**src/rtl/instr_dcd_wide.sv**
```systemverilog
`default_nettype none
// ============================================================================
// instr_dcd_wide : SPI byte-stream header/data decoder driving register strobes
// Optional burst auto-increment via macro INSTR_DCD_WIDE_BURST_EN.
// Revision: 1.0
// ============================================================================
module instr_dcd_wide #(
    parameter int ADDR_W     = 6,
    parameter int DATA_BYTES = 2
) (
    input  logic                    clk,
    input  logic                    rst_n,
    input  logic                    cs_n,
    input  logic                    byte_sync,
    input  logic [7:0]              data_in,
    output logic [7:0]              data_out,
    output logic                    read,
    output logic                    write,
    output logic [ADDR_W-1:0]       addr,
    input  logic [8*DATA_BYTES-1:0] data_read,
    output logic [8*DATA_BYTES-1:0] data_write,
    output logic                    busy
);
    localparam int DW        = 8 * DATA_BYTES;
    localparam int HDR_BYTES = (ADDR_W <= 6) ? 1 : 2;
    localparam int MAX_BYTES = (HDR_BYTES > DATA_BYTES) ? HDR_BYTES : DATA_BYTES;
    localparam int IDX_W     = (MAX_BYTES > 1) ? $clog2(MAX_BYTES) : 1;

    localparam logic [IDX_W-1:0] HDR_LAST  = IDX_W'(HDR_BYTES - 1);
    localparam logic [IDX_W-1:0] DATA_LAST = IDX_W'(DATA_BYTES - 1);

    localparam logic [0:0] S_HDR  = 1'b0;
    localparam logic [0:0] S_DATA = 1'b1;

    logic [0:0]        state_q, state_d;
    logic [IDX_W-1:0]  idx_q, idx_d;
    logic              rw_q, hl_q, read_q, write_q, rd_dly_q;
    logic [ADDR_W-1:0] addr_q;
    logic [DW-1:0]     shadow_q, wdata_q;
    logic [ADDR_W-1:0] w_hdr_addr;
    logic              w_take, w_hdr_first, w_hdr_last, w_data_byte, w_word_last, w_rw_hdr;
    int                w_lane;

    assign w_take      = !cs_n && byte_sync;
    assign w_hdr_first = w_take && (state_q == S_HDR) && (idx_q == '0);
    assign w_hdr_last  = w_take && (state_q == S_HDR) && (idx_q == HDR_LAST);
    assign w_data_byte = w_take && (state_q == S_DATA);
    assign w_word_last = w_data_byte && (idx_q == DATA_LAST);
    // With a one-byte header rw arrives in the same byte that ends the header.
    assign w_rw_hdr    = (idx_q == '0) ? data_in[7] : rw_q;

    always_comb begin
        w_lane = hl_q ? (DATA_BYTES - 1 - int'(idx_q)) : int'(idx_q);
    end

    generate
        if (ADDR_W <= 8) begin : g_hdr_narrow
            assign w_hdr_addr = data_in[ADDR_W-1:0];
        end else begin : g_hdr_wide
            logic [5:0] hdr0_q;
            always_ff @(posedge clk or negedge rst_n) begin
                if (!rst_n) begin
                    hdr0_q <= '0;
                end else if (w_hdr_first) begin
                    hdr0_q <= data_in[5:0];
                end
            end
            assign w_hdr_addr = {hdr0_q[ADDR_W-9:0], data_in};
        end
    endgenerate

    always_ff @(posedge clk or negedge rst_n) begin
        if (!rst_n) begin
            state_q <= S_HDR;
            idx_q   <= '0;
        end else begin
            state_q <= state_d;
            idx_q   <= idx_d;
        end
    end

    always_comb begin
        state_d = state_q;
        idx_d   = idx_q;
        if (cs_n) begin
            state_d = S_HDR;
            idx_d   = '0;
        end else if (byte_sync) begin
            case (state_q)
                S_HDR: begin
                    if (idx_q == HDR_LAST) begin
                        state_d = S_DATA;
                        idx_d   = '0;
                    end else begin
                        idx_d = idx_q + 1'b1;
                    end
                end
                default: begin
                    if (idx_q == DATA_LAST) begin
                        idx_d = '0;
`ifdef INSTR_DCD_WIDE_BURST_EN
                        state_d = S_DATA;
`else
                        state_d = S_HDR;
`endif
                    end else begin
                        idx_d = idx_q + 1'b1;
                    end
                end
            endcase
        end
    end

    always_comb begin
        busy     = (state_q != S_HDR) || (idx_q != '0);
        data_out = '0;
        for (int b = 0; b < DATA_BYTES; b++) begin
            if (b == w_lane) data_out = shadow_q[8*b +: 8];
        end
    end

`ifdef INSTR_DCD_WIDE_BURST_EN
    logic inc_pend_q;
`endif

    always_ff @(posedge clk or negedge rst_n) begin
        if (!rst_n) begin
            rw_q     <= 1'b0;
            hl_q     <= 1'b0;
            read_q   <= 1'b0;
            write_q  <= 1'b0;
            rd_dly_q <= 1'b0;
            addr_q   <= '0;
            shadow_q <= '0;
            wdata_q  <= '0;
`ifdef INSTR_DCD_WIDE_BURST_EN
            inc_pend_q <= 1'b0;
`endif
        end else begin
            read_q   <= 1'b0;
            write_q  <= 1'b0;
            rd_dly_q <= read_q;
            // Register file returns data one cycle after the read strobe.
            if (rd_dly_q) shadow_q <= data_read;
            if (w_hdr_first) begin
                rw_q <= data_in[7];
                hl_q <= data_in[6];
            end
            if (w_hdr_last) begin
                addr_q <= w_hdr_addr;
                read_q <= ~w_rw_hdr;
            end
            if (w_data_byte && rw_q) begin
                for (int b = 0; b < DATA_BYTES; b++) begin
                    if (b == w_lane) wdata_q[8*b +: 8] <= data_in;
                end
            end
            if (w_word_last && rw_q) write_q <= 1'b1;
`ifdef INSTR_DCD_WIDE_BURST_EN
            // Write bursts step the address only after the strobe has been seen.
            inc_pend_q <= 1'b0;
            if (inc_pend_q && !cs_n) addr_q <= addr_q + 1'b1;
            if (w_word_last) begin
                if (rw_q) begin
                    inc_pend_q <= 1'b1;
                end else begin
                    addr_q <= addr_q + 1'b1;
                    read_q <= 1'b1;
                end
            end
`endif
        end
    end

    assign read       = read_q;
    assign write      = write_q;
    assign addr       = addr_q;
    assign data_write = wdata_q;

endmodule
`default_nettype wire

```
**config.mk**
```make
export PLATFORM = asap7
export DESIGN_NAME = instr_dcd_wide
export DESIGN_NICKNAME = d
export VERILOG_FILES = /design/src/rtl/instr_dcd_wide.sv
export SDC_FILE = /design/constraint.sdc
export NUM_CORES = 1
export LEC_CHECK = 0
export BUFFER_PORTS_ARGS = -buffer_cell BUFx3_ASAP7_75t_R
export CORE_MARGIN = 1.5
export CORE_UTILIZATION = 55
export CORNER = BC
export DETAILED_ROUTE_END_ITERATION = 8
export HOLD_SLACK_MARGIN = 12.0
export PLACE_DENSITY_LB_ADDON = 0.1
export SYNTH_ARGS = -nofsm -noshare
export SYNTH_HDL_FRONTEND = slang
export SYNTH_SLANG_ARGS = --single-unit
```
**constraint.sdc**
```tcl
# times in ps, capacitances in fF
create_clock -name clk -period 348 [get_ports clk]
set_input_delay 34.8 -clock clk [delete_from_list [all_inputs] [get_ports clk]]
set_output_delay 34.8 -clock clk [all_outputs]
set_load 1 [all_outputs]
```
# After elaboration in Yosys (flattened, before gate mapping)
# Index checks and enable logic that the tools add are counted.
# totals
ff_bits,45
inputBits,28
out_inout_bits,33
word_cells,44
# classes
addsub,2
eq_ne,1
mux,14
n_bitwise,3
n_reduce_logical,13
# ops
op,count
2-bit by 32-bit == test with 1-bit output (first input constant),1
32-bit logical NOT,1
32-bit 2-to-1 mux,1
8-bit 2-to-1 mux,2
1-bit 2-to-1 mux,11
1-bit logical AND,7
2-bit AND reduction,2
1-bit NOT,3
2-bit nonzero test,1
1-bit by 1-bit subtractor with 2-bit output (first input constant),1
1-bit adder (second input constant),1
1-bit logical NOT,1
1-bit logical OR,1

# Longest topological paths before layout
# Gate-level depths: netlist of the first run.
# depth
depth_word,6
ltp_mapped,5
ltp_nobuf,4

# Least setup slack after synthesis of the first run
# No wires, ideal clock.
# synth_path
path_type,register to output
startpoint,reg idx_q
endpoint,out data_out[6]
arrival_time_ps,126.1
t_required_ps,313.2
setup_slack_ps,187.1
path_stages_with_launch,6
path_cell_list,DFFASRHQNx1 > BUFx6f > XNOR2x1 > BUFx6f > NAND2x1 > OA21x2
# synth_between
elab_chain_len,5
elab_cells_between_ends,6
classes_between,add/sub (1); eq/ne (1); mux (3); reduce/logical (1)
# synth_rtl
element,line,source
"start, declared",36,"logic [IDX_W-1:0] idx_q, idx_d;"
"start signal, assigned",78,idx_q <= idx_d;
1-bit by 1-bit subtractor with 2-bit output,53,w_lane = hl_q ? (DATA_BYTES - 1 - int'(idx_q)) : int'(idx_q);
32-bit 2-to-1 mux *,53,
32-bit logical NOT,118,if (b == w_lane) data_out = shadow_q[8*b +: 8];
8-bit 2-to-1 mux,118,
8-bit 2-to-1 mux *,118,
"end, declared",16,"output logic [7:0] data_out,"
# Every way passes the cells marked *; elsewhere a longest branch is shown, timed or not.

# Final worst setup path of the first run
# layout_path
startpoint,reg idx_q
endpoint,out data_out[2]
# The elaborated chain is that of the path after synthesis.

==> results of run 1 <==
-- registers in the layout, summed over array words and instances, names as in the netlist --
signal	flops
rw_q	1
data_write	16
shadow_q	16
hl_q	1
idx_q	1
addr	6
write	1
read	1
rd_dly_q	1
state_q	1
-- cell type report --
type,instances,share of cell area [%]
tie,45,4.809
inverter,33,3.563
timing repair buffer,82,16.78
tap,54,3.848
multi-input combinational,109,27.86
sequential,45,41.68
clock buffer,6,1.461
-- routing by layer --
layer	global-route usage (%)	up-vias	part of all wire (%)
M1	-	871	-
M2	15.48	1270	35
M3	13.70	169	48
M5	2.870	0	5.4
M4	2.775	37	11
M7	0	-	0
M6	0	0	0
-- path summary, 6_finish.rpt --
path / end / slack, ps / depth (start not counted)
worst max-delay path: data_out[2] / 96 / 4
worst min-delay path: data_write[12]$_DFFE_PN0P_ / 10 / 2
worst max register to register: data_write[2]$_DFFE_PN0P_ / 143 / 3
worst min register to register: rd_dly_q$_DFF_PN0_ / 31 / 1
max in group asynchronous: addr[2]$_DFFE_PN0P_ / 302 / 2
min in group clk: shadow_q[13]$_DFFE_PN0P_ / 13 / 4
-- per-stage QoR --
| step | instance area [um2] | instances |
|---|---|---|
| 2_1_floorplan | 32.98 | 244 |
| 3_3_place_gp | 38.80 | 347 |
| 3_5_place_dp | 38.80 | 347 |
| 4_1_cts | 40.78 | 372 |
| 5_1_grt | 40.93 | 374 |
| 6_report | 40.93 | 374 |
-- cell families (layout without fill, tap and decap cells) --
family,Yosys count,count (layout),share of synthesized area [%]
flip-flops,45,45,54.93
XOR/XNOR,2,2,1.080
other,1,45,0.1408
AO/OA/AOI/OAI,51,51,17.56
buffers and inverters,45,121,8.216
AND/OR/NAND/NOR,56,56,18.08
-- what timing repair did --
| action | 4_1_cts | 5_1_grt |
|---|---|---|
| endpoints found under the setup margin | 0 | 0 |
| hold buffers | 19 | 2 |
| hold endpoints to repair | 60 | 2 |
| gates resized for setup | 0 | 0 |
-- worst reg2reg max path, stage by stage (launching register included) --
cell	delay, ps
DFFASRHQNx1	66
XNOR2x1	56
AND4x2	48
OA21x2	21
-- cells in the mapped netlist --
library cell | count | area (um2)
AOI21x1 | 8 | 0.9331
AO21x1 | 8 | 0.6998
INVx2 | 1 | 0.05832
OA211x2 | 2 | 0.2333
XNOR2x1 | 1 | 0.1750
BUFx6f | 3 | 0.4374
OR4x1 | 1 | 0.1021
XOR2x2 | 1 | 0.1604
OA21x2 | 18 | 1.837
OR2x2 | 1 | 0.08748
DFFASRHQNx1 | 45 | 17.06
TIEHIx1 | 1 | 0.04374
AND2x4 | 1 | 0.1458
OR5x1 | 16 | 1.866
OAI21x1 | 15 | 1.750
NOR2x1 | 1 | 0.08748
AND4x1 | 8 | 0.8165
AND2x2 | 8 | 0.6998
NAND2x1 | 17 | 1.487
BUFx2 | 9 | 0.6561
AND4x2 | 2 | 0.2333
OR3x1 | 1 | 0.08748
INVx1 | 32 | 1.400
-- power groups by stage --
stage                     logic, mW  registers, mW  clock network, mW
final                         0.269          0.288             0.0957
after global routing          0.282          0.292              0.102
after CTS                     0.271          0.288             0.0984
after detailed placement      0.265          0.294                  0
after global placement        0.262          0.293                  0
after floorplan               0.162          0.288                  0
==> results.py, run 1 <==
metrics = {
    "timing": {
        "whs_ps": 10.26,
        "finalWorstSetupSlack_ps": 96.03,
        "report.final.slew_viol_count": 0,
        "min_period_over_period_pct": 72.41,
        "max-slew-margin-rel_pct": 56.06,
        "timing.fmax_mhz": 3969,
        "finalClockSkew_ps": 3.565,
        "period_minus_slack_ps": 252.0,
        "rsz0062_at_grt": "no",
        "setup_viol": 0,
        "worst_pin_slew_ps": 140.6,
        "setup-tns-final_ps": 0,
        "hold_viol": 0,
    },
    "clock_tree": {
        "cts.sink_count": 45,
        "cts.htree.levels": 2,
        "clk_pin_slew_ps": 29,
        "cts_tree": "built",
        "cts_setup_buffers": 0,
        "cts-root-buf": "BUFx2",
        "cts_buffer_depth": 2,
        "cts_buffers": 5,
        "insertion_delay_ps": 39,
    },
    "worst_setup_path": {
        "start_kind": "flop",
        "arrival_ps": 217,
        "critPathTopFamily": "flip-flops",
        "required_ps": 313,
        "path_cells": "XNOR2x1 -> AND2x2 -> AOI21x1 -> BUFx3",
        "slowest_delay_ps": 66,
        "worstPathMaxFanout": 18,
        "path_class": "flop to output pin",
        "crit_slowest_cell": "DFFASRHQNx1",
        "crit_path_end_kind": "output pin",
        "crit_start": "idx_q$_DFFE_PN0P_",
        "path_buf_inv": 1,
        "r2r_start": "idx_q$_DFFE_PN0P_",
    },
    "final_layout": {
        "nets": 349,
        "final_cell_mix": "61 x BUFx3, 45 x DFFASRHQNx1, 45 x TIEHIx1",
        "seqCellArea_um2": 17.06,
        "diodes": 0,
        "drive_gt1_share_pct": 38.13,
        "area_growth_pct": 31.79,
        "fillers": 300,
        "finalCoreUtilization_pct": 75.34,
        "multiInputGateArea_um2": 11.40,
        "final_common_cell": "BUFx3",
    },
    "route": {
        "via_per_inst": 6.275,
        "wl_per_cell_um": 1.684,
        "drc": 0,
        "m4_wirelength_um": 70,
        "routed_wl_um": 630,
        "via_count": 2347,
        "wl_m3_um": 305,
        "drtIter0Drc": 64,
        "ant_nets": 0,
        "first_pass_iters": 2,
        "wl_m2_um": 220,
    },
    "power": {
        "intPower_uw": 447.3,
        "total_power_uw": 652.5,
        "clock_power_share_pct": 14.7,
        "p_sw_share_pct": 31.44,
        "ir_drop_v": 0.003127,
        "switching_power_uw": 205.2,
        "power.density_mw_per_mm2": 15940,
        "p_leak_nw": 18.49,
        "seqPwrFrac_pct": 44.2,
        "pwr-share-comb_pct": 41.2,
    },
    "die": {
        "die_w_um": 10.51,
        "rows": 27,
        "ios": 61,
        "die_y_um": 10.51,
        "initial_core_util_pct": 57.17,
        "core_area_um2": 54.33,
        "die_area_um2": 110.5,
    },
    "global_route": {
        "grt_pass1_vias": 2150,
        "grt_pass1_wl_um": 1006,
        "overflow": 0,
        "track_usage_pct": 7.099,
        "grt_max_degree": 46,
    },
    "worst_hold_path": {
        "hold_path_class": "input pin to async pin",
    },
    "synthesis": {
        "synth_area_um2": 31.06,
        "synth-seq-cells": 45,
        "synth_cell_type_count": 23,
        "ys_seq_area_share_pct": 54.93,
        "syn_inst": 200,
        "yosys_warnings": 1,
        "avgSynthCellArea_um2": 0.1553,
    },
    "placement": {
        "place_ws_ps": 146.6,
        "port_buffers": 60,
        "dp_hpwl_um": 467,
        "routabilityCongestion": 0.5234,
    },
    "run": {
        "max-cap-violations": 0,
    },
    "run_status": {
        "status": "completed",
    },
}
Note: power is estimated with default switching activity, not from simulation.
==> inputs of run 2 (changes only) <==
--- a/config.mk
+++ b/config.mk
@@ -7,7 +7,7 @@
 export LEC_CHECK = 0
 export BUFFER_PORTS_ARGS = -buffer_cell BUFx3_ASAP7_75t_R
 export CORE_MARGIN = 1.5
-export CORE_UTILIZATION = 55
+export CORE_UTILIZATION = 54
 export CORNER = BC
 export DETAILED_ROUTE_END_ITERATION = 8
 export HOLD_SLACK_MARGIN = 12.0
==> constraint.sdc (replaced) <==
# times in ps, capacitances in fF
create_clock -name clk -period 233 [get_ports clk]
set_input_delay 23.3 -clock clk [delete_from_list [all_inputs] [get_ports clk]]
set_output_delay 23.3 -clock clk [all_outputs]
set_load 1 [all_outputs]
==> run 2 against run 1 <==
  * Sequential share of layout area shrank 2.6 points
  * Clock skew shrank 0.36 ps
  * Clock-buffer cell count grew 1
  * Setup slack lost 87 ps
  * Non-clock buffer count grew 36
  * Worst hold slack gained 3.3 ps
  * First-iteration DRC count shrank 14%
  * Via count grew 5.3%
  * Routed wire length grew 5.4%
  * Sequential cell count is the same
  * Power grew 52%
  * Global-route usage grew 0.48 points
  * Critical path type unchanged
  * Critical endpoint is now data_out[0]
  * Largest cell class unchanged
==> results.py, run 2 (synthesis gave the netlist of run 1 again) <==
metrics = {
    "route": {
        "via_count": 2471,
        "ant_nets": 0,
        "drtIter0Drc": 55,
        "wl_per_cell_um": 1.612,
        "first_pass_iters": 2,
        "via_per_inst": 5.998,
        "drc": 0,
        "routed_wl_um": 664,
    },
    "final_layout": {
        "fillers": 273,
        "nets": 385,
        "area_growth_pct": 40.61,
        "final_common_cell": "BUFx3",
        "diodes": 0,
        "final_cell_mix": "64 x BUFx3, 60 x BUFx2, 45 x DFFASRHQNx1, 45 x TIEHIx1, 32 x INVx1",
        "drive_gt1_share_pct": 44.97,
    },
    "timing": {
        "worst_pin_slew_ps": 150.0,
        "timing.fmax_mhz": 4469,
        "finalClockSkew_ps": 3.208,
        "whs_ps": 13.56,
        "min_period_over_period_pct": 96.04,
        "setup_viol": 0,
        "setup-tns-final_ps": 0,
        "hold_viol": 0,
        "period_minus_slack_ps": 223.8,
        "rsz0062_at_grt": "no",
        "max-slew-margin-rel_pct": 53.13,
        "report.final.slew_viol_count": 0,
    },
    "die": {
        "initial_core_util_pct": 56.35,
        "ios": 61,
        "rows": 27,
        "die_y_um": 10.58,
        "die_w_um": 10.58,
        "die_area_um2": 112.0,
        "core_area_um2": 55.11,
    },
    "power": {
        "intPower_uw": 678.3,
        "total_power_uw": 995.0,
        "power.density_mw_per_mm2": 22790,
        "ir_drop_v": 0.004591,
        "pwr-share-comb_pct": 41.9,
        "p_sw_share_pct": 31.83,
        "clock_power_share_pct": 15.0,
        "p_leak_nw": 20.28,
        "seqPwrFrac_pct": 43.0,
        "switching_power_uw": 316.7,
    },
    "global_route": {
        "grt_pass1_vias": 2361,
        "grt_max_degree": 46,
        "grt_pass1_wl_um": 1097,
        "track_usage_pct": 7.576,
        "overflow": 0,
    },
    "clock_tree": {
        "cts.sink_count": 45,
        "insertion_delay_ps": 40,
        "clk_pin_slew_ps": 29,
        "cts_buffers": 5,
        "cts.htree.levels": 2,
        "cts_setup_buffers": 0,
        "cts_tree": "built",
        "cts_buffer_depth": 2,
        "cts-root-buf": "BUFx2",
    },
    "worst_setup_path": {
        "start_kind": "flop",
        "crit_path_end_kind": "output pin",
        "arrival_ps": 200,
        "worstPathMaxFanout": 18,
        "required_ps": 210,
        "path_class": "flop to output pin",
    },
    "placement": {
        "port_buffers": 60,
        "routabilityCongestion": 0.5126,
        "dp_hpwl_um": 469.7,
    },
    "worst_hold_path": {
        "hold_path_class": "input pin to flop",
    },
    "run": {
        "max-cap-violations": 0,
    },
    "run_status": {
        "status": "completed",
    },
}
-- run 2: changes by cell type in the layout (fill, tap and decap cells not counted), sizes merged --
cell and change:
BUF +37, INV +1
-- run 2: path summary, 6_finish.rpt --
check / startpoint / endpoint / slack [ps] / cells past startpoint
max in group asynchronous: rst_n / data_write[15]$_DFFE_PN0P_ / 174 / 3
min reg2reg: read$_DFF_PN0_ / rd_dly_q$_DFF_PN0_ / 31 / 1
max reg2reg: idx_q$_DFFE_PN0P_ / data_write[7]$_DFFE_PN0P_ / 50 / 3
max: idx_q$_DFFE_PN0P_ / data_out[0] / 9 / 4
min in group asynchronous: rst_n / shadow_q[2]$_DFFE_PN0P_ / 22 / 3
min: data_read[5] / shadow_q[5]$_DFFE_PN0P_ / 14 / 5
-- run 2: metrics by stage --
step                      worst slack (ps)  area, um2  instances  utilization (%)
after floorplan                      77.99      32.98        244                -
after global placement               41.79      39.06        350            70.87
after detailed placement             39.06      39.06        350            70.87
after CTS                            8.846      43.59        411            79.10
after global routing                 1.185      43.67        412            79.23
final                                9.219      43.67        412            79.23
-- run 2: per-layer routing --
| layer | track usage [%] | vias to the layer above | wire length [um] |
|---|---|---|---|
| M2 | 16.74 | 1300 | 227 |
| M6 | 0 | 0 | 0 |
| M7 | 0 | - | 0 |
| M1 | - | 946 | - |
| M4 | 2.322 | 47 | 69 |
| M3 | 14.44 | 178 | 318 |
| M5 | 3.602 | 0 | 48 |
-- run 2: worst max-delay path: stages, from the launching register on --
cell and delay, ps:
DFFASRHQNx1 64, XNOR2x2 48, AND2x2 23, AOI21x1 9, BUFx3 14
-- run 2: power groups by stage --
| stage | clock [mW] | sequential, mW | combinational, mW |
|---|---|---|---|
| final | 0.150 | 0.428 | 0.417 |
| after global routing | 0.158 | 0.433 | 0.440 |
| after CTS | 0.150 | 0.429 | 0.421 |
| after detailed placement | 0 | 0.438 | 0.401 |
| after global placement | 0 | 0.436 | 0.396 |
| after floorplan | 0 | 0.431 | 0.243 |
-- run 2: layout make-up --
type                    instances  area [um2]  area share (%)
inverters                      33       1.458           3.339
clock buffers                   7      0.6124           1.402
flip-flops and latches         45       17.06           39.07
clock inverters                 1     0.07290          0.1669
well taps                      54       1.575           3.606
repair buffers                118       9.535           21.84
multi-input cells             109       11.39           26.08
tie cells                      45       1.968           4.508
-- run 2: what timing repair did --
| action | CTS | global route |
|---|---|---|
| hold buffers | 53 | 1 |
| hold endpoints to repair | 70 | 1 |
| resized for setup | 1 | 0 |
| setup endpoints to repair | 5 | 0 |
